## config.mk

```make
export PLATFORM = asap7
export DESIGN_NAME = bw_io_ddr_imp_code_shftr
export DESIGN_NICKNAME = d
export VERILOG_FILES = /design/src/rtl/bw_io_ddr_imp_pkg.sv /design/src/rtl/bw_io_ddr_imp_piso.sv /design/src/rtl/bw_io_ddr_imp_code_shftr.sv
export SDC_FILE = /design/constraint.sdc
export NUM_CORES = 1
export LEC_CHECK = 0
export BUFFER_PORTS_ARGS = -buffer_cell BUFx4_ASAP7_75t_R
export CORE_AREA = 1.2 1.2 11.9 12.1
export CORNER = TC
export DETAILED_ROUTE_END_ITERATION = 6
export DIE_AREA = 0 0 13.1 13.3
export PLACE_DENSITY = 0.63
export SLEW_MARGIN = 5
export SYNTH_ARGS = -nofsm -noshare
export SYNTH_HDL_FRONTEND = slang
export SYNTH_HIERARCHICAL = 1
export SYNTH_MINIMUM_KEEP_SIZE = 0
export SYNTH_SLANG_ARGS = --single-unit
```

## constraint.sdc

```tcl
# times in ps, capacitances in fF
create_clock -name clk -period 313 [get_ports clk]
set_clock_uncertainty 10 [all_clocks]
set_input_delay 0 -clock clk [delete_from_list [all_inputs] [get_ports clk]]
set_output_delay 0 -clock clk [all_outputs]
set_load 1 [all_outputs]
```

## src/rtl/bw_io_ddr_imp_pkg.sv

```systemverilog
// Shared definitions for the DDR impedance-code serializer and the pad-slice
// deserializer model: FSM state encoding, default code width and frame length.
package bw_io_ddr_imp_pkg;
  localparam int CODE_W_DEF = 8;

  // One serial frame carries the pull-up code followed by the pull-down code.
  function automatic int frame_len(input int cw);
    return 2 * cw;
  endfunction

  localparam int FRAME_W = frame_len(CODE_W_DEF);

  typedef enum logic [1:0] {IDLE, SHIFT, LATCH, HOLD} state_e;
endpackage

```

## src/rtl/bw_io_ddr_imp_piso.sv

```systemverilog
// Generic parallel-in serial-out register with bit counter.
//   clk, rst_n : clock, async active-low reset
//   load, din  : parallel load (also clears the bit counter)
//   shift      : shift left one bit, zero fill, count one bit
//   sout       : current MSB (bit on the wire)
//   done       : asserted on the shift cycle that moves the last bit out
module bw_io_ddr_imp_piso #(
  parameter int W = 16
) (
  input  logic         clk,
  input  logic         rst_n,
  input  logic         load,
  input  logic         shift,
  input  logic [W-1:0] din,
  output logic         sout,
  output logic         done
);
  localparam int CW = (W > 1) ? $clog2(W) : 1;

  logic [W-1:0]  sr;
  logic [CW-1:0] cnt;

  always_ff @(posedge clk or negedge rst_n) begin
    if (!rst_n) begin
      sr  <= '0;
      cnt <= '0;
    end else if (load) begin
      sr  <= din;
      cnt <= '0;
    end else if (shift) begin
      // zero fill leaves the register empty once a frame has gone out,
      // so sout idles low without extra gating
      sr  <= {sr[W-2:0], 1'b0};
      cnt <= cnt + 1'b1;
    end
  end

  assign sout = sr[W-1];
  assign done = shift && (cnt == CW'(W - 1));
endmodule

```

## src/rtl/bw_io_ddr_imp_code_shftr.sv

```systemverilog
// DDR impedance-code shifter. Accepts a pull-up/pull-down code pair from
// calibration, streams it serially (pu MSB first, then pd MSB first) down the
// repeater chain, then pulses upd while the DRAM bus is idle so the pads load
// the new drive strength atomically.
//   clk, arst_l        : clock, async active-low reset
//   code_vld/code_rdy  : code handshake (rdy only in IDLE)
//   code_pu, code_pd   : impedance codes
//   dram_idle          : update window open (sampled only in LATCH)
//   sdo, sen           : serial data and shift qualifier to repeaters
//   upd                : one-cycle latch pulse to pads
//   busy               : FSM not in IDLE
module bw_io_ddr_imp_code_shftr
  import bw_io_ddr_imp_pkg::*;
#(
  parameter int CODE_W   = CODE_W_DEF,
  parameter int HOLD_CYC = 4
) (
  input  logic              clk,
  input  logic              arst_l,
  input  logic              code_vld,
  input  logic [CODE_W-1:0] code_pu,
  input  logic [CODE_W-1:0] code_pd,
  output logic              code_rdy,
  input  logic              dram_idle,
  output logic              sdo,
  output logic              sen,
  output logic              upd,
  output logic              busy
);
  localparam int FW = frame_len(CODE_W);
  localparam int HW = (HOLD_CYC > 1) ? $clog2(HOLD_CYC) : 1;

  state_e        state;
  logic [FW-1:0] code_cat, pend_q, last_q;
  logic          applied_vld;
  logic [HW-1:0] hcnt;
  logic          sen_q, busy_q;
  logic          xfer, dup, load, shift, frame_done;

  assign code_cat = {code_pu, code_pd};
  assign code_rdy = (state == IDLE);
  assign xfer     = code_vld && code_rdy;
  // a code identical to the one already in the pads is consumed silently
  assign dup      = applied_vld && (code_cat == last_q);
  assign load     = xfer && !dup;
  assign shift    = (state == SHIFT);
  assign upd      = (state == LATCH) && dram_idle;
  assign sen      = sen_q;
  assign busy     = busy_q;

  bw_io_ddr_imp_piso #(.W(FW)) u_piso (
    .clk   (clk),
    .rst_n (arst_l),
    .load  (load),
    .shift (shift),
    .din   (code_cat),
    .sout  (sdo),
    .done  (frame_done)
  );

  always_ff @(posedge clk or negedge arst_l) begin
    if (!arst_l) begin
      state       <= IDLE;
      pend_q      <= '0;
      last_q      <= '0;
      applied_vld <= 1'b0;
      hcnt        <= '0;
      sen_q       <= 1'b0;
      busy_q      <= 1'b0;
    end else begin
      case (state)
        IDLE: if (load) begin
          pend_q <= code_cat;
          sen_q  <= 1'b1;
          busy_q <= 1'b1;
          state  <= SHIFT;
        end
        SHIFT: if (frame_done) begin
          sen_q <= 1'b0;
          state <= LATCH;
        end
        // shifted code waits in the pads until the bus goes idle
        LATCH: if (dram_idle) begin
          last_q      <= pend_q;
          applied_vld <= 1'b1;
          hcnt        <= '0;
          state       <= HOLD;
        end
        HOLD: begin
          if (hcnt == HW'(HOLD_CYC - 1)) begin
            busy_q <= 1'b0;
            state  <= IDLE;
          end else begin
            hcnt <= hcnt + 1'b1;
          end
        end
        default: state <= IDLE;
      endcase
    end
  end
endmodule
```

Word level (Yosys, flattened, before mapping)
Cells that the tools add are included.
{ "word_totals": {"output_inout_bits": 5, "word_cells": 56, "ff_bits": 59, "inputBits": 20} }
{ "classes": {"reduce_logical": 17, "muxes": 17, "eq_ne": 11, "addsub": 2} }
{ "op_table": {"columns": ["op", "n"], "rows": [
  ["$mux W16", 2],
  ["$eq A16 B16 Y1", 1],
  ["$mux W2", 6],
  ["$reduce_and A3 Y1", 3],
  ["$mux W4", 2],
  ["$ne A2 B2 Y1 const B", 4],
  ["$pmux W2 S4", 1],
  ["$reduce_bool A2 Y1", 4],
  ["$eq A2 B2 Y1 const B", 3],
  ["$logic_and A1 B1 Y1", 5],
  ["$add A4 B1 Y4 const B", 1],
  ["$eq A4 B4 Y1 const B", 1],
  ["$pmux W1 S2", 2],
  ["$pmux W2 S2", 1],
  ["$reduce_and A2 Y1", 2],
  ["$reduce_and A4 Y1", 1],
  ["$mux W1", 3],
  ["$add A2 B1 Y2 const B", 1],
  ["$eq A2 B1 Y1 const B", 1],
  ["$logic_not A2 Y1", 1],
  ["$ne A2 B1 Y1 const B", 1],
  ["$logic_not A1 Y1", 1]
]} }

Longest topological paths before layout
Gate-level depths: netlist of run 1.
{ "depth": {"word_depth": 6, "ltp_mapped": 10, "mapped_depth_nobuf": 8} }

Modules after synthesis
The synthesis of run 1 kept the hierarchy.
{ "modules_own_cells": {"columns": ["mod", "area_each_um2", "instances", "seq_area_each_um2", "cells_each"], "rows": [
  ["bw_io_ddr_imp_code_shftr", 28.460, 1, 14.784, 169],
  ["bw_io_ddr_imp_piso", 16.038, 1, 7.582, 106]
]} }

Worst setup path before layout of run 1
No wires, ideal clock.
{ "synth_path": {"path_type": "flip-flop to flip-flop", "startpoint": "register last_q[5]", "endpoint": "register u_piso.sr[10]", "path_buffers": 3, "path_slack_ps": -21.8, "period_less_slack_ps": 334.8, "arrival_ps": 306.1, "setup_time_ps": 18.8, "path_stages_with_launch": 11, "required_time_ps": 284.2, "cell_sequence": "DFFASRHQNx1 -> OR2x2 -> AND4x1 -> AND5x1 -> AOI21x1 -> BUFx4f -> BUFx12f -> INVx8 -> BUFx12f -> OA211x2 -> AO21x2"} }
{ "synth_between": {"elab_chain_len": 5, "elab_cells_between_ends": 6, "classes_between": "1 x eq/ne; 1 x mux; 4 x reduce/logical"} }
{ "synth_rtl": {"columns": ["item", "line", "source"], "rows": [
  ["start, declared", "bw_io_ddr_imp_code_shftr.sv:34", "logic [FW-1:0] code_cat, pend_q, last_q;"],
  ["start signal, assigned", "bw_io_ddr_imp_code_shftr.sv:84", "last_q <= pend_q;"],
  ["$eq A16 B16 Y1 *", "bw_io_ddr_imp_code_shftr.sv:44", "assign dup = applied_vld && (code_cat == last_q);"],
  ["$logic_and A1 B1 Y1 *", "bw_io_ddr_imp_code_shftr.sv:44", null],
  ["$logic_not A1 Y1 *", "bw_io_ddr_imp_code_shftr.sv:45", "assign load = xfer && !dup;"],
  ["$logic_and A1 B1 Y1 *", "bw_io_ddr_imp_code_shftr.sv:45", null],
  ["named net load", "bw_io_ddr_imp_code_shftr.sv:38", "logic xfer, dup, load, shift, frame_done;"],
  ["$mux W16 / $reduce_bool A2 Y1 (equally long branches)", null, null],
  ["end signal, assigned", "bw_io_ddr_imp_piso.sv:28", "sr <= din;"],
  ["end signal, assigned", "bw_io_ddr_imp_piso.sv:33", "sr <= {sr[W-2:0], 1'b0};"],
  ["end, declared", "bw_io_ddr_imp_piso.sv:20", "logic [W-1:0] sr;"]
]} }
Mark *: on every way through the listed nets, which the timed path passes. The rest lies on a longest branch.
A chain may end at the register's enable or synchronous reset.

Worst setup path in the final report of run 1
{ "layout_path": {"startpoint": "register last_q[11]", "endpoint": "register u_piso.sr[3]"} }
{ "layout_between": {"elab_chain_len": 5, "elab_cells_between_ends": 6, "classes_between": "1 x eq/ne; 1 x mux; 4 x reduce/logical"} }
{ "layout_rtl": {"columns": ["item", "line"], "rows": [
  ["$eq A16 B16 Y1 *", "bw_io_ddr_imp_code_shftr.sv:44"],
  ["$logic_and A1 B1 Y1 *", "bw_io_ddr_imp_code_shftr.sv:44"],
  ["$logic_not A1 Y1 *", "bw_io_ddr_imp_code_shftr.sv:45"],
  ["$logic_and A1 B1 Y1 *", "bw_io_ddr_imp_code_shftr.sv:45"],
  ["$mux W16 / $reduce_bool A2 Y1 (equally long branches)", null]
]} }
Mark *: on every way between the ends. The rest lies on a longest branch, timed or not.

==> out/results.tsv, run 1 <==
metric	value	unit
outcome	complete, no violations	
Top cell by count, worst path	AND3x1	
Reg2Reg Depth	8	
Hold Path Origin	code_vld	
final setup TNS	0	ps
Final HPWL DP	537	um
Slew HR	65.3	%
Leakage	41.8	nW
CP delay by family, top	flip-flops	
area grow syn2layout	31.6	%
asr flop ratio synth	100	%
clock sink count	59	
layout net count	458	
cell with the most instances after synthesis	DFFASRHQNx1	
peak supply drop	7.64	mV
Power Dens Cells	20300	nW/um2
max cap viols	0	
post-synth cell types	33	
final worst path period share	96.3	%
n_diodes	0	
port bufs	24	
Routed Antenna Nets	0	
YS warnings	33	
cell taking the most area after synthesis	DFFASRHQNx1	
crit path buf inv count	2	
transition time of the tightest slew-check pin	111	ps
CTS root buf	BUFx4	
Initial DRC Count	71	
post-synth top area share	50.3	%
Post-synth top cells	DFFASRHQNx1 (59), NAND2x1 (37), INVx1 (26), AND2x2 (19), AOI21x1 (18)	
vias in the first global route	2830	
Tightest Hold Check Type	in -> reg	
RePlAce Congestion	0.539	
io pins	25	
worst-skew pair later-pin latency	61	ps
number of vias per cell	6.14	
CTS Buffer Depth	2	
sequential-to-total area share from yosys stat	50.3	%
reg-to-reg slack, setup	12	ps
final WL	909	um
floorplan row count	39	
top cells by area, synth	DFFASRHQNx1 (50%), NAND2x1 (7.3%), OAI22x1 (5.2%), AOI21x1 (4.7%), XOR2x2 (4.3%)	
CP max stage delay	69	ps
total CTS buffers	9	
Hold Path Sink	pend_q[2]$_DFFE_PN0P_	
Max FO, Critical Path	17	
Synth Cell Area	44.5	um2
crit start category	flip-flop	
Starting Density	39.7	%
CTS tree	built	
Congestion Overflow GR	0	
all-layer global routing usage	6.61	%
fin. max-slew vios	0	
Yosys reg bits	59	
Main synth FF type	DFFASRHQNx1	
hold depth	5	
CP required	346	ps
die area	174	um2
Setup crit end kind	flip-flop	
Vias	3199	
WL/cell	1.74	um
share of cells above drive strength 1	45.4	%
Reg-to-Reg Start	last_q[11]$_DFFE_PN0P_	
CP Cell Sequence	XOR2x2 > AND3x1 > AND3x1 > AOI21x1 > BUFx6f > INVx8 > OA211x2 > AO21x1	
final setup fails	0	
reg2reg end	u_piso/sr[3]$_DFFE_PN0P_	
Crit Path Class	reg -> reg	
H-tree levels	3	
Residual DRC	0	
Core ar.	112	um2
First-pass DRT Iterations	4	
slowest stage cell, crit path	DFFASRHQNx1	
Worst Path Arrival	334	ps
Syn Inst Count	275	
clock-pin transition on the worst setup and hold timing paths	20	ps
Die X	13.1	um
largest net degree at the start of global routing	60	
Die Height	13.3	um
first-pass GRT wire length	1.43	mm
final hold slack	8.51	ps
average size of a mapped cell	0.162	um2
FMAX	3320	MHz
RSZ-0062 raised after global routing	no	
Hold Fails Final Rpt	0	
Tmin final	301	ps
-- layout make-up --
class / instances / area, um2
Fill cell: 578 / 53.5
Sequential cell: 59 / 22.4
Multi-Input combinational cell: 169 / 18.5
Timing Repair Buffer: 111 / 9.43
Tie cell: 59 / 2.58
Tap cell: 78 / 2.27
Clock buffer: 16 / 1.97
Inverter: 29 / 1.41
-- metrics by stage --
step           std cells  setup slack [ps]  util, %  cell area, um2  power, mW
2_1_floorplan        332             -14.7        -            47.0      0.913
3_3_place_gp         429              5.59     45.2            50.6      0.953
3_5_place_dp         429              1.21     45.2            50.6      0.957
4_1_cts              509             0.363     51.3            57.4       1.16
5_1_grt              521              5.43     52.3            58.6       1.23
6_report             521              11.6     52.3            58.6       1.19
-- where the power goes --
group / switching (mW) / internal [mW] / leakage, nW
Sequential: 0.0811 / 0.387 / 10.7
Combinational: 0.223 / 0.305 / 28.6
Clock: 0.0774 / 0.113 / 2.47
-- cells in the final DEF, fill, tap and decap left out, drive strengths merged --
| cell type | synthesis | layout |
|---|---|---|
| AND5 | 1 | 1 |
| XOR2 | 12 | 12 |
| AOI21 | 18 | 18 |
| OA211 | 16 | 16 |
| AND3 | 5 | 5 |
| BUF | 16 | 127 |
| AND2 | 20 | 20 |
| OR2 | 4 | 4 |
| OR3 | 6 | 6 |
| OAI21 | 1 | 1 |
| OA21 | 2 | 2 |
| DFFASRHQN | 59 | 59 |
| NAND2 | 37 | 37 |
| INV | 29 | 29 |
| NOR2 | 2 | 2 |
| OR5 | 1 | 1 |
| XNOR2 | 1 | 1 |
| AO21 | 18 | 18 |
| OA22 | 2 | 2 |
| TIEHI | 2 | 59 |
| AO31 | 2 | 2 |
| OAI22 | 16 | 16 |
| AND4 | 3 | 3 |
| AO32 | 1 | 1 |
| AO22 | 1 | 1 |
-- registers in the layout (all words and copies together) (netlist names) --
signal	cells
sen	1
applied_vld	1
last_q	16
state	2
u_piso/sr	16
u_piso/cnt	4
pend_q	16
busy	1
hcnt	2
-- layer usage --
layer	vias up	routed length (um)	GRT usage [%]
M1	1187	-	-
M2	1818	358	15.7
M3	159	438	12.2
M4	35	72	1.67
M5	0	39	3.03
M6	0	0	0
M7	-	0	0
-- worst max path at each step --
| stage | cells after the start | from | slack, ps | endpoint |
|---|---|---|---|---|
| 6_report | 8 | last_q[11]$_DFFE_PN0P_ | 12 | u_piso/sr[3]$_DFFE_PN0P_ |
| 5_1_grt | 4 | state[1]$_DFFE_PN0P_ | 5 | upd |
| 4_1_cts | 6 | last_q[4]$_DFFE_PN0P_ | 0.4 | pend_q[13]$_DFFE_PN0P_ |
| 3_5_place_dp | 6 | last_q[4]$_DFFE_PN0P_ | 1 | pend_q[13]$_DFFE_PN0P_ |
| 3_3_place_gp | 6 | last_q[4]$_DFFE_PN0P_ | 6 | pend_q[9]$_DFFE_PN0P_ |
| 2_1_floorplan | 10 | last_q[13]$_DFFE_PN0P_ | -15 | u_piso/sr[10]$_DFFE_PN0P_ |
-- worst reg2reg max path, stage delays in order (launching register included) --
cell	delay, ps
DFFASRHQNx1	69
XOR2x2	40
AND3x1	27
AND3x1	33
AOI21x1	18
BUFx6f	26
INVx8	14
OA211x2	29
AO21x1	16
-- what timing repair did --
| item | 4_1_cts | 5_1_grt |
|---|---|---|
| setup buffers | 1 | 8 |
| cloned | 0 | 2 |
| pin swaps | 0 | 1 |
| setup endpoints to repair | 6 | 34 |
| hold buffers | 63 | 2 |
| hold endpoints to repair | 92 | 2 |
-- cell families (layout without fill, tap and decap cells) --
group,after synthesis,in the layout,share of synthesized area (%)
buffers and inverters,45,156,7.90
other,2,59,0.197
flip-flops,59,59,50.3
AO/OA/AOI/OAI,77,77,21.1
XOR/XNOR,13,13,4.69
AND/OR/NAND/NOR,79,79,15.9
(Power assumes the default switching activity.)
==> run 2: changes to the inputs <==
--- a/config.mk
+++ b/config.mk
@@ -8,7 +8,7 @@
 export BUFFER_PORTS_ARGS = -buffer_cell BUFx4_ASAP7_75t_R
-export CORE_AREA = 1.2 1.2 11.9 12.1
+export CORE_AREA = 1 1 11.7 11.9
 export CORNER = TC
 export DETAILED_ROUTE_END_ITERATION = 6
-export DIE_AREA = 0 0 13.1 13.3
-export PLACE_DENSITY = 0.63
+export DIE_AREA = 0 0 12.7 12.9
+export PLACE_DENSITY_LB_ADDON = 0.1
 export SLEW_MARGIN = 5
==> constraint.sdc (replaced) <==
# times in ps, capacitances in fF
create_clock -name clk -period 313 [get_ports clk]
set_clock_uncertainty 10 [all_clocks]
set_input_delay 46.95 -clock clk [delete_from_list [all_inputs] [get_ports clk]]
set_output_delay 46.95 -clock clk [all_outputs]
set_load 1 [all_outputs]
==> out/results.tsv, run 2 (synthesis results as in run 1) <==
metric	value	unit	change
outcome	finished, violations left		
violated checks	hold timing		
Slew HR	53.1	%	-12 points
CP max stage delay	68	ps	about the same
floorplan row count	40		+2.6%
Die Height	12.9	um	-3.0%
die area	164	um2	-6.0%
Final HPWL DP	587	um	+9.4%
FILL cells	605		+4.7%
H-tree levels	3		unchanged
Worst Path Arrival	333	ps	about the same
wire length on M3	422	um	-3.7%
Crit Path Class	reg -> reg		
Vias	2896		-9.5%
number of vias per cell	6.20		+1.0%
Core ar.	115	um2	+2.6%
CTS Buffer Depth	2		unchanged
Residual DRC	0		unchanged
M2 wire length	362	um	+1.1%
clock sink count	59		unchanged
First-pass DRT Iterations	3		-1
FMAX	3310	MHz	-0.24%
max cap viols	0		unchanged
io pins	25		unchanged
Tmin final	302	ps	+0.730 ps
most frequent cells in the layout	DFFASRHQNx1 (59), TIEHIx1 (59), NAND2x1 (37)		
Die X	12.7	um	-3.1%
Starting Density	38.7	%	-0.99 points
final hold slack	-0.720	ps	-9.23 ps
peak supply drop	8.65	mV	+13%
first-pass GRT wire length	1.38	mm	-3.7%
fin. max-slew vios	0		unchanged
n_diodes	0		unchanged
worst setup margin	10.9	ps	-0.730 ps
final worst path period share	96.5	%	+0.23 points
CTS root buf	BUFx4		
CTS tree	built		
Power Dens Cells	21300	nW/um2	+5.3%
port bufs	24		unchanged
area grow syn2layout	22.5	%	
Max FO, Critical Path	9		-8
Setup crit end kind	flip-flop		
Hold Fails Final Rpt	1		+1
WL/cell	1.86	um	+6.5%
CP Cell Sequence	XOR2x2 > AND4x1 > AND3x1 > AOI21x1 > BUFx3 > BUFx6f > OAI22x1		
RePlAce Congestion	0.536		-0.63%
crit path buf inv count	2		unchanged
worst-skew pair later-pin latency	61	ps	about the same
total CTS buffers	9		unchanged
M4 wire len	48	um	-33%
CP delay by family, top	flip-flops		
Routed Antenna Nets	0		unchanged
share of cells above drive strength 1	37.5	%	-7.9 points
clock-pin transition on the worst setup and hold timing paths	20	ps	about the same
post-layout util	47.5	%	-4.8 points
design area	54.5	um2	-6.9%
area post-placement	52.2	um2	+3.1%
Tightest Hold Check Type	in -> async		
Leakage	37.9	nW	-9.3%
all-layer global routing usage	6.80	%	+0.19 points
final setup TNS	0	ps	unchanged
CP required	343	ps	-2 ps
Congestion Overflow GR	0		unchanged
dpl ws	4.34	ps	+3.13 ps
Initial DRC Count	61		-14%
final setup fails	0		unchanged
largest net degree at the start of global routing	60		unchanged
crit start category	flip-flop		
layout net count	402		-12%
slowest stage cell, crit path	DFFASRHQNx1		
biggest regs	last_q (16), pend_q (16), u_piso/sr (16)		
transition time of the tightest slew-check pin	150	ps	+38.9 ps
vias in the first global route	2730		-3.5%
final WL	868	um	-4.5%
-- run 2: repair_timing --
item / in CTS / in global routing
hold buffers: 0 / 0
gates resized for setup: 0 / 1
setup buffers: 1 / 3
endpoints found under the setup margin: 1 / 1
-- run 2: worst paths after layout --
kind	startpoint	end	slack [ps]	cells after the start
max	last_q[3]$_DFFE_PN0P_	pend_q[15]$_DFFE_PN0P_	11	7
min	arst_l	sen$_DFFE_PN0P_	-0.7	1
max reg2reg	last_q[3]$_DFFE_PN0P_	pend_q[15]$_DFFE_PN0P_	11	7
min reg2reg	pend_q[13]$_DFFE_PN0P_	pend_q[13]$_DFFE_PN0P_	46	1
max in group asynchronous	arst_l	pend_q[13]$_DFFE_PN0P_	254	1
min in group clk	code_pu[0]	u_piso/sr[8]$_DFFE_PN0P_	9	2
-- run 2: final cells by class --
class	instances	area, um2	area share, %
Sequential cell	59	22.4	41.0
Multi-Input combinational cell	169	18.5	34.0
Timing Repair Buffer	55	5.34	9.79
Tie cell	59	2.58	4.73
Tap cell	80	2.33	4.28
Clock buffer	16	1.97	3.61
Inverter	29	1.41	2.59
-- run 2: metal layers --
| metal | up-vias | share of wire [%] | GRT usage (%) |
|---|---|---|---|
| M6 | 0 | 0 | 0 |
| M7 | - | 0 | 0 |
| M2 | 1667 | 42 | 15.6 |
| M5 | 0 | 3.8 | 2.83 |
| M4 | 33 | 5.5 | 1.59 |
| M1 | 1075 | - | - |
| M3 | 121 | 49 | 13.4 |
-- run 2: power by group --
part	switching, mW	internal [mW]
logic	0.217	0.286
registers	0.0815	0.387
clock network	0.0786	0.113
-- run 2: through the flow --
step	cells	power, mW
2_1_floorplan	332	0.913
3_3_place_gp	447	0.970
3_5_place_dp	447	0.973
4_1_cts	464	1.17
5_1_grt	467	1.21
6_report	467	1.16
==> run 3: changes to the inputs <==
REMOVE_ABC_BUFFERS = 1   (was not set)
clock period = 365 ps   (was 313 ps; I/O delays follow)
==> out/results.tsv, run 3 (synthesis results as in run 1) <==
metric	value	unit	change
final worst path period share	93.4	%	
max cap viols	0		unchanged
Leakage	33.1	nW	-13%
Tmin final	341	ps	
reg-to-reg slack, setup	35	ps	+24 ps
area post-placement	50.1	um2	-4.0%
post-cts resize count	0		unchanged
total CTS buffers	9		unchanged
peak supply drop	6.75	mV	-22%
Routed Antenna Nets	0		unchanged
Crit Path Class	reg -> out		
number of vias per cell	6.30		+1.6%
Die X	12.7	um	unchanged
Tightest Hold Check Type	in -> async		
Register Area	22.4	um2	unchanged
Slew HR	51.1	%	-2.1 points
Worst Path Arrival	276	ps	-56 ps
final setup fails	0		unchanged
Residual DRC	0		unchanged
crit start category	flip-flop		
first-pass GRT wire length	1.33	mm	-3.7%
biggest regs	last_q (16), pend_q (16), u_piso/sr (16)		
First-pass DRT Iterations	3		unchanged
n_diodes	0		unchanged
all-layer global routing usage	6.55	%	-0.25 points
Max FO, Critical Path	18		+9
CTS tree	built		
CTS root buf	BUFx4		
Congestion Overflow GR	0		unchanged
share of cells above drive strength 1	32.2	%	-5.3 points
Multi-input gate area	18.5	um2	unchanged
io pins	25		unchanged
final WL	826	um	-4.8%
Vias	2752		-5.0%
hold_buf cts	0		unchanged
floorplan row count	40		unchanged
M2 wire length	349	um	-3.6%
transition time of the tightest slew-check pin	157	ps	+6.61 ps
Hold Fails Final Rpt	0		-1
Power Dens Cells	18100	nW/um2	-15%
FMAX	2930	MHz	
outcome	complete, no violations		
reg2reg end	u_piso/sr[9]$_DFFE_PN0P_		
port bufs	24		unchanged
Setup crit end kind	output port		
post-CTS setup buffer count	0		-1
most frequent cells in the layout	DFFASRHQNx1 (59), TIEHIx1 (59), NAND2x1 (37)		
worst-skew pair later-pin latency	60	ps	about the same
RSZ-0062 raised after global routing	no		
FILL cells	637		+5.3%
largest net degree at the start of global routing	60		unchanged
CTS Buffer Depth	2		unchanged
clock-pin transition on the worst setup and hold timing paths	19	ps	about the same
RePlAce Congestion	0.512		-4.5%
M4 wire len	54	um	+13%
Reg2Reg Depth	6		-1
Reg-to-Reg Start	last_q[4]$_DFFE_PN0P_		
clock sink count	59		unchanged
Final HPWL DP	532	um	-9.4%
final hold slack	7.08	ps	+7.80 ps
Tot Pwr	929	uW	-20%
fin. max-slew vios	0		unchanged
die area	164	um2	unchanged
vias in the first global route	2583		-5.4%
Die Height	12.9	um	unchanged
CP required	300	ps	-43 ps
H-tree levels	3		unchanged
Core ar.	115	um2	unchanged
layout net count	376		-6.5%
wire length on M3	402	um	-4.7%
area grow syn2layout	15.6	%	
design area	51.5	um2	-5.6%
WL/cell	1.89	um	+1.7%
Starting Density	38.7	%	unchanged
Initial DRC Count	45		-26%
## run 3: cell types whose count changed in the layout (fill, tap and decap cells not counted)
cell | previous run | this run
BUFx10 | 1 | 0
BUFx2 | 2 | 1
BUFx3 | 28 | 5
BUFx8 | 4 | 2
BUFx6f | 3 | 0
## run 3: layer usage
layer  GRT usage (%)  vias up  part of all wire (%)
M1                 -     1019                     -
M2              15.6     1609                    42
M3              12.3      104                    49
M4              2.14       20                   6.5
M5              2.27        0                   2.3
M6                 0        0                     0
M7                 0        -                     0
## run 3: how the worst max path moves through the flow
| stage | end | cells after the start | slack, ps | from |
|---|---|---|---|---|
| 3_3_place_gp | pend_q[10]$_DFFE_PN0P_ | 7 | 26 | code_pd[2] |
| 4_1_cts | upd | 4 | 9 | state[0]$_DFFE_PN0P_ |
| 2_1_floorplan | u_piso/sr[10]$_DFFE_PN0P_ | 7 | -45 | last_q[5]$_DFFE_PN0P_ |
| 6_report | upd | 4 | 24 | state[0]$_DFFE_PN0P_ |
| 5_1_grt | upd | 4 | 10 | state[0]$_DFFE_PN0P_ |
| 3_5_place_dp | pend_q[11]$_DFFE_PN0P_ | 7 | 24 | code_pd[2] |
## run 3: per-stage QoR
step           setup slack, ps  utilization, %  std cells  TNS, ps
6_report                  23.9            44.8        437        0
5_1_grt                   9.58            44.8        437        0
2_1_floorplan            -44.8               -        316     -740
3_3_place_gp              25.8            43.6        425        0
3_5_place_dp              23.9            43.6        425        0
4_1_cts                   8.87            44.8        437        0
## run 3: layout make-up
cell class	count	area share, %
repair buffers	29	5.61
clock buffers	12	2.61
well taps	80	4.53
flip-flops and latches	59	43.5
multi-input cells	169	36.0
inverters	29	2.75
tie cells	59	5.02
## run 3: power breakdown
group / internal [mW] / switching [mW]
clock network: 0.0651 / 0.0622
logic: 0.221 / 0.171
registers: 0.332 / 0.0770
## run 3: worst max-delay path, cell delays in order (launching register included)
cell and delay [ps]:
DFFASRHQNx1 75, INVx1 28, OR3x1 42, INVx3 30
BUFx4 37
